## src/rtl/dp_ram_arbiter.sv

```systemverilog
// Round-robin arbiter sharing one RAM data port between two OBI-style requesters.
// Optional grant-stall injection is enabled by defining DP_RAM_ARB_STALL_EN.
module dp_ram_arbiter #(
    parameter int ADDR_WIDTH = 22,
    parameter int NUM_REQ    = 2
) (
    input  logic                          clk_i,
    input  logic                          rst_i,
    input  logic [NUM_REQ-1:0]            req_i,
    input  logic [NUM_REQ*ADDR_WIDTH-1:0] addr_i,
    input  logic [NUM_REQ-1:0]            we_i,
    input  logic [NUM_REQ*4-1:0]          be_i,
    input  logic [NUM_REQ*32-1:0]         wdata_i,
    output logic [NUM_REQ-1:0]            gnt_o,
    output logic [NUM_REQ-1:0]            rvalid_o,
    output logic [31:0]                   rdata_o,
    output logic                          ram_en_o,
    output logic [ADDR_WIDTH-1:0]         ram_addr_o,
    output logic                          ram_we_o,
    output logic [3:0]                    ram_be_o,
    output logic [31:0]                   ram_wdata_o,
    input  logic [31:0]                   ram_rdata_i
);

    generate
        if (NUM_REQ != 2) begin : g_bad_num_req
            $fatal(1, "dp_ram_arbiter: NUM_REQ must be 2");
        end
    endgenerate

    logic stall;

`ifdef DP_RAM_ARB_STALL_EN
    // Fibonacci LFSR, taps 16/14/13/11; a zero low pair suppresses the grant.
    logic [15:0] lfsr_q, lfsr_d;

    always_comb begin
        lfsr_d = {lfsr_q[14:0], lfsr_q[15] ^ lfsr_q[13] ^ lfsr_q[12] ^ lfsr_q[10]};
    end

    always_ff @(posedge clk_i or posedge rst_i) begin
        if (rst_i) begin
            lfsr_q <= 16'hACE1;
        end else begin
            lfsr_q <= lfsr_d;
        end
    end

    assign stall = (lfsr_q[1:0] == 2'b00);
`else
    assign stall = 1'b0;
`endif

    logic last_q, last_d;
    logic rsp_valid_q, rsp_valid_d;
    logic rsp_id_q, rsp_id_d;
    logic gnt_idx;
    logic [1:0] gnt;

    always_comb begin
        gnt     = 2'b00;
        gnt_idx = 1'b0;
        // Reset gates the grant combinationally so nothing reaches the RAM while held.
        if (!rst_i && !stall) begin
            if (req_i[0] && req_i[1]) begin
                gnt_idx = ~last_q;
                gnt     = gnt_idx ? 2'b10 : 2'b01;
            end else if (req_i[0]) begin
                gnt = 2'b01;
            end else if (req_i[1]) begin
                gnt_idx = 1'b1;
                gnt     = 2'b10;
            end
        end
        last_d      = (|gnt) ? gnt_idx : last_q;
        rsp_valid_d = |gnt;
        rsp_id_d    = gnt_idx;
    end

    always_ff @(posedge clk_i or posedge rst_i) begin
        if (rst_i) begin
            last_q      <= 1'b1;
            rsp_valid_q <= 1'b0;
            rsp_id_q    <= 1'b0;
        end else begin
            last_q      <= last_d;
            rsp_valid_q <= rsp_valid_d;
            rsp_id_q    <= rsp_id_d;
        end
    end

    assign gnt_o    = gnt;
    assign ram_en_o = |gnt;

    // With no grant gnt_idx is 0, so requester 0's fields sit on the port.
    always_comb begin
        ram_addr_o  = gnt_idx ? addr_i[ADDR_WIDTH +: ADDR_WIDTH] : addr_i[0 +: ADDR_WIDTH];
        ram_we_o    = gnt_idx ? we_i[1] : we_i[0];
        ram_be_o    = gnt_idx ? be_i[7:4] : be_i[3:0];
        ram_wdata_o = gnt_idx ? wdata_i[63:32] : wdata_i[31:0];
    end

    genvar gi;
    generate
        for (gi = 0; gi < NUM_REQ; gi++) begin : g_rvalid
            assign rvalid_o[gi] = rsp_valid_q && (int'(rsp_id_q) == gi);
        end
    endgenerate

    assign rdata_o = ram_rdata_i;

endmodule

```

## config.mk

```make
export PLATFORM = asap7
export DESIGN_NAME = dp_ram_arbiter
export DESIGN_NICKNAME = d
export VERILOG_FILES = /design/src/rtl/dp_ram_arbiter.sv
export SDC_FILE = /design/constraint.sdc
export NUM_CORES = 1
export LEC_CHECK = 0
export BUFFER_PORTS_ARGS = -buffer_cell BUFx2_ASAP7_75t_R
export CAP_MARGIN = 20
export CELL_PAD_IN_SITES_DETAIL_PLACEMENT = 1
export CELL_PAD_IN_SITES_GLOBAL_PLACEMENT = 2
export CORE_AREA = 1 1 13.2 13.4
export CORNER = TC
export CTS_BUF_LIST = BUFx8_ASAP7_75t_R
export DETAILED_ROUTE_END_ITERATION = 8
export DIE_AREA = 0 0 14.2 14.4
export HOLD_SLACK_MARGIN = 6.0
export PLACE_DENSITY = 0.81
export RECOVER_POWER = 100
export SYNTH_ARGS = -nofsm -noshare
export SYNTH_HDL_FRONTEND = slang
export SYNTH_SLANG_ARGS = --single-unit
```

## constraint.sdc

```tcl
# times in ps, capacitances in fF
create_clock -name clk_i -period 620 [get_ports clk_i]
set_input_delay 62 -clock clk_i [delete_from_list [all_inputs] [get_ports clk_i]]
set_output_delay 62 -clock clk_i [all_outputs]
set_load 1 [all_outputs]
```

### After elaboration in Yosys (flattened, before gate mapping)

Index checks and enable logic that the tools add are counted.

* register bits: 3
* latch bits: 0
* RAM bits: 0
* memory bits (read-only): 0
* word-level logic and storage cells: 22
* memories kept: 0

* $add $sub $neg: 0
* multipliers: 0
* divide/modulo/power cells: 0
* magnitude comparators: 0
* equal/unequal tests: 0
* shift operators: 0
* mux-type cells: 13
* bitwise gates (word level): 2
* reductions and logical operators: 4

Operators by type and width (number)
* 32-bit 2-to-1 mux: 1
* 22-bit 2-to-1 mux: 1
* 2-bit 2-to-1 mux: 5
* 1-bit 2-to-1 mux: 5
* 4-bit 2-to-1 mux: 1
* 1-bit logical AND: 3
* 1-bit inverter: 2
* 2-bit OR reduction: 1

### Longest topological paths before layout

* word-level depth: 5
* gate-level depth with buffers: 7
* depth with buffers taken out: 6

### Worst setup path before layout

OpenSTA, ideal clock, no wires.

* path kind: reg-to-output
* from: register last_q
* to: output port ram_addr_o[0]
* data arrival time: 197.1 ps
* data required time: 558.0 ps
* setup slack: 360.9 ps
* stages on the path, launching flop included: 7
* buffers on the path: 1
* path through: DFFASRHQNx1 -> INVx1 -> AO21x2 -> INVx3 -> BUFx6f -> AND2x2 -> AO21x2

* word-level cells in the longest chain between the ends: 4

Ends and longest elaborated chain
* start, declared: RTL line 54 `logic last_q, last_d;`
* start signal, assigned: RTL line 86 `last_q <= last_d;`
* 1-bit inverter: RTL line 66 `gnt_idx = ~last_q;`
* 1-bit 2-to-1 mux: RTL line 65 `if (req_i[0] && req_i[1]) begin`
* 1-bit 2-to-1 mux: RTL line 64 `if (!rst_i && !stall) begin`
* 22-bit 2-to-1 mux: RTL line 97 `ram_addr_o = gnt_idx ? addr_i[ADDR_WIDTH +: ADDR_WIDTH] : addr_i[0 +: ADDR_WIDTH];`
* end, declared: RTL line 18 `output logic [ADDR_WIDTH-1:0] ram_addr_o,`

Every way passes these cells.

### Worst setup path in the final report

* from: register last_q
* to: output port ram_addr_o[18]

The elaborated chain is that of the path after synthesis.

==> flow_summary_export.csv <==
group,metric,value,unit
status,run_status,"finished, final reports clean",
power,p_per_area,2593,nW/um^2
layout,final_common_cell,"BUFx2",
layout,nFillCells,823,
layout,fin_nets,481,
placed_design,dp_slack,129.4,ps
timing,hold_viol,0,
logic_synthesis,postSynthCellCount,180,
clocking,cts_setup_buffers,0,
die,ios,250,
route,avgViaCountPerCell,5.166,
job,drv_cap,0,
critical_path,cp-start-kind,"register",
logic_synthesis,ys_seq_elements,3,
clocking,clk_pin_slew,9,ps
placed_design,post-dp-hpwl,660.7,um
route,num_vias,2149,
grt,grt_util_all_layers,0.04241,
timing,period_share,0.8377,
logic_synthesis,syn_area_per_cell,0.09639,sq um
route,wl_per_cell,1.803,um
grt,grt_pass1_wl,1.125,mm
timing,tns,0,ps
die,fp.dieArea,204.5,sq um
die,rows,45,
clocking,clockBufferDepth,2,
worst_hold_path,timing.hold.worst.class,"in2async",
die,start_util,0.1175,
critical_path,r2r-start,"last_q$_DFFE_PP1P_",
power,p_leak,27.63,nW
logic_synthesis,post-synth-top-area-cell,"AO21x2",
clocking,cts_made_buffers,3,
layout,final_cells,416,
placed_design,placed_area,29.66,sq um
logic_synthesis,syn_area,17.35,sq um
grt,grt_pass1_vias,2327,
power,p_sw,0.02245,mW
timing,max_freq,1925,MHz
clocking,post_cts_resized,0,
critical_path,cp.required,558,ps
timing,finalSetupViolations,0,
logic_synthesis,synth_top_area_frac,0.3529,
grt,grt_max_degree,62,
grt,grt_overflow,0,
power,seq_power_share,0.075,
clocking,cts_root_buf,"BUFx8",
timing,post-route-min-period,519.4,ps
timing,worst_slack,100.6,ps
timing,fin_hold_ws,32.06,ps
power,pwr-share-comb,0.669,
clocking,cts_tree,"done",
logic_synthesis,yosys-top-cells-area,"AO21x2 35%, AND2x2 30%, BUFx2 16%",
placed_design,port_buffers,185,
power,power.share.clock,0.256,
placed_design,place_congestion,0.5861,
critical_path,critPathCaptureType,"output port",
clocking,hold_buffers,0,
route,drt_iter0_markers,48,
placed_design,dp_cells,412,
die,dieWidth,14.20,um
die,coreArea,147.6,sq um
clocking,h-tree-depth,1,
critical_path,critPathMaxFanout,61,
critical_path,setup.worst_path.class,"reg2out",
layout,syn_to_final_growth,74.04,%
layout,final_area,30.20,sq um
layout,layout-drive-gt1-share,0.9540,
route,ant_nets,0,
die,die_h,14.40,um
power,swShare,0.2867,
logic_synthesis,ys_warn_count,1,
logic_synthesis,yosysUniqueCellTypes,16,
logic_synthesis,seq_area_frac_synth,0.06555,
power,ir_worst_vdd,0.5164,mV
critical_path,cp_data_arrival_time,457,ps
timing,fin_worst_skew,0.01393,ps
route,drc,0,
timing,maxSlewHeadroom,0.3170,
critical_path,crit_start,"last_q$_DFFE_PP1P_",
timing,rsz0062_at_grt,"false",
power,intPower,0.05583,mW
route,firstDrtPassIters,3,
timing,tightest_slew,218.6,ps
clocking,clk_latency,40,ps
clocking,tritoncts_num_sinks,3,
layout,layout_common_cells,"185 x BUFx2, 60 x AO21x2, 60 x AND2x2",
layout,antenna_cells,0,
timing,slew_violations,0,
route,routed_wl,750,um
## registers in the layout, indices dropped and copies added (netlist names)
signal,cells
last_q,1
rsp_id_q,1
rsp_valid_q,1
## logic make-up (layout without fill, tap and decap cells)
family | Yosys count | after routing | share of synthesized area
compound gates | 64 | 64 | 0.3765
simple gates | 63 | 63 | 0.3176
buf+inv | 49 | 193 | 0.2378
flops | 3 | 3 | 0.06555
other cells | 1 | 3 | 0.002521
## per-layer routing
layer	routed length, um	vias to the layer above	global-route usage
M3	311	223	0.08081
M2	212	924	0.06901
M5	90	16	0.02703
M6	3	0	0.002903
M7	0	-	0
M1	-	842	-
M4	133	144	0.03126
## Yosys cell counts
master	number
BUFx4f	1
INVx1	2
OA21x2	2
BUFx2	37
AO21x1	1
TIEHIx1	1
NOR2x1	1
AND2x2	60
DFFASRHQNx1	3
NAND2x1	2
AO21x2	60
INVx3	2
BUFx6f	5
BUFx3	1
BUFx12f	1
AOI21x1	1
## critical path, cell delays in order (launching register included)
cell and delay (ps):
DFFASRHQNx1 68, INVx1 20, AO21x2 103, INVx3 105, AND2x2 50, AO21x2 26
BUFx2 22
## final cells by class
class | instances | area (sq um) | share of cell area
Tie cell | 3 | 0.1312 | 0.004346
Sequential cell | 3 | 1.137 | 0.03766
Clock buffer | 3 | 0.5249 | 0.01738
Timing Repair Buffer | 185 | 13.49 | 0.4466
Multi-Input combinational cell | 127 | 12.04 | 0.3988
Clock inverter | 1 | 0.04374 | 0.001449
Tap cell | 90 | 2.624 | 0.08691
Inverter | 4 | 0.2041 | 0.006760
## power groups by stage
stage          logic, mW  registers (mW)  clock network, mW
3_3_place_gp      0.0527         0.00589                  0
6_report          0.0524         0.00586             0.0201
5_1_grt           0.0553         0.00593             0.0206
3_5_place_dp      0.0531         0.00594                  0
2_1_floorplan     0.0323         0.00584                  0
4_1_cts           0.0533         0.00588             0.0201
## worst paths after layout
check / depth (start not counted) / slack [ps] / to
max in group asynchronous: 2 / 551 / last_q$_DFFE_PP1P_
worst max-delay path: 6 / 101 / ram_addr_o[18]
worst min register to register: 1 / 82 / last_q$_DFFE_PP1P_
min in group clk_i: 2 / 52 / rsp_valid_q$_DFF_PP0_
worst max register to register: 3 / 284 / rsp_id_q$_DFF_PP0_
worst min-delay path: 2 / 32 / rsp_valid_q$_DFF_PP0_
## metrics by stage
step	power, mW	utilization
3_5_place_dp	0.05904	0.2009
3_3_place_gp	0.05863	0.2009
6_report	0.07831	0.2045
5_1_grt	0.08181	0.2045
4_1_cts	0.07925	0.2047
2_1_floorplan	0.03818	-
Power figures use the tool's default switching activity.
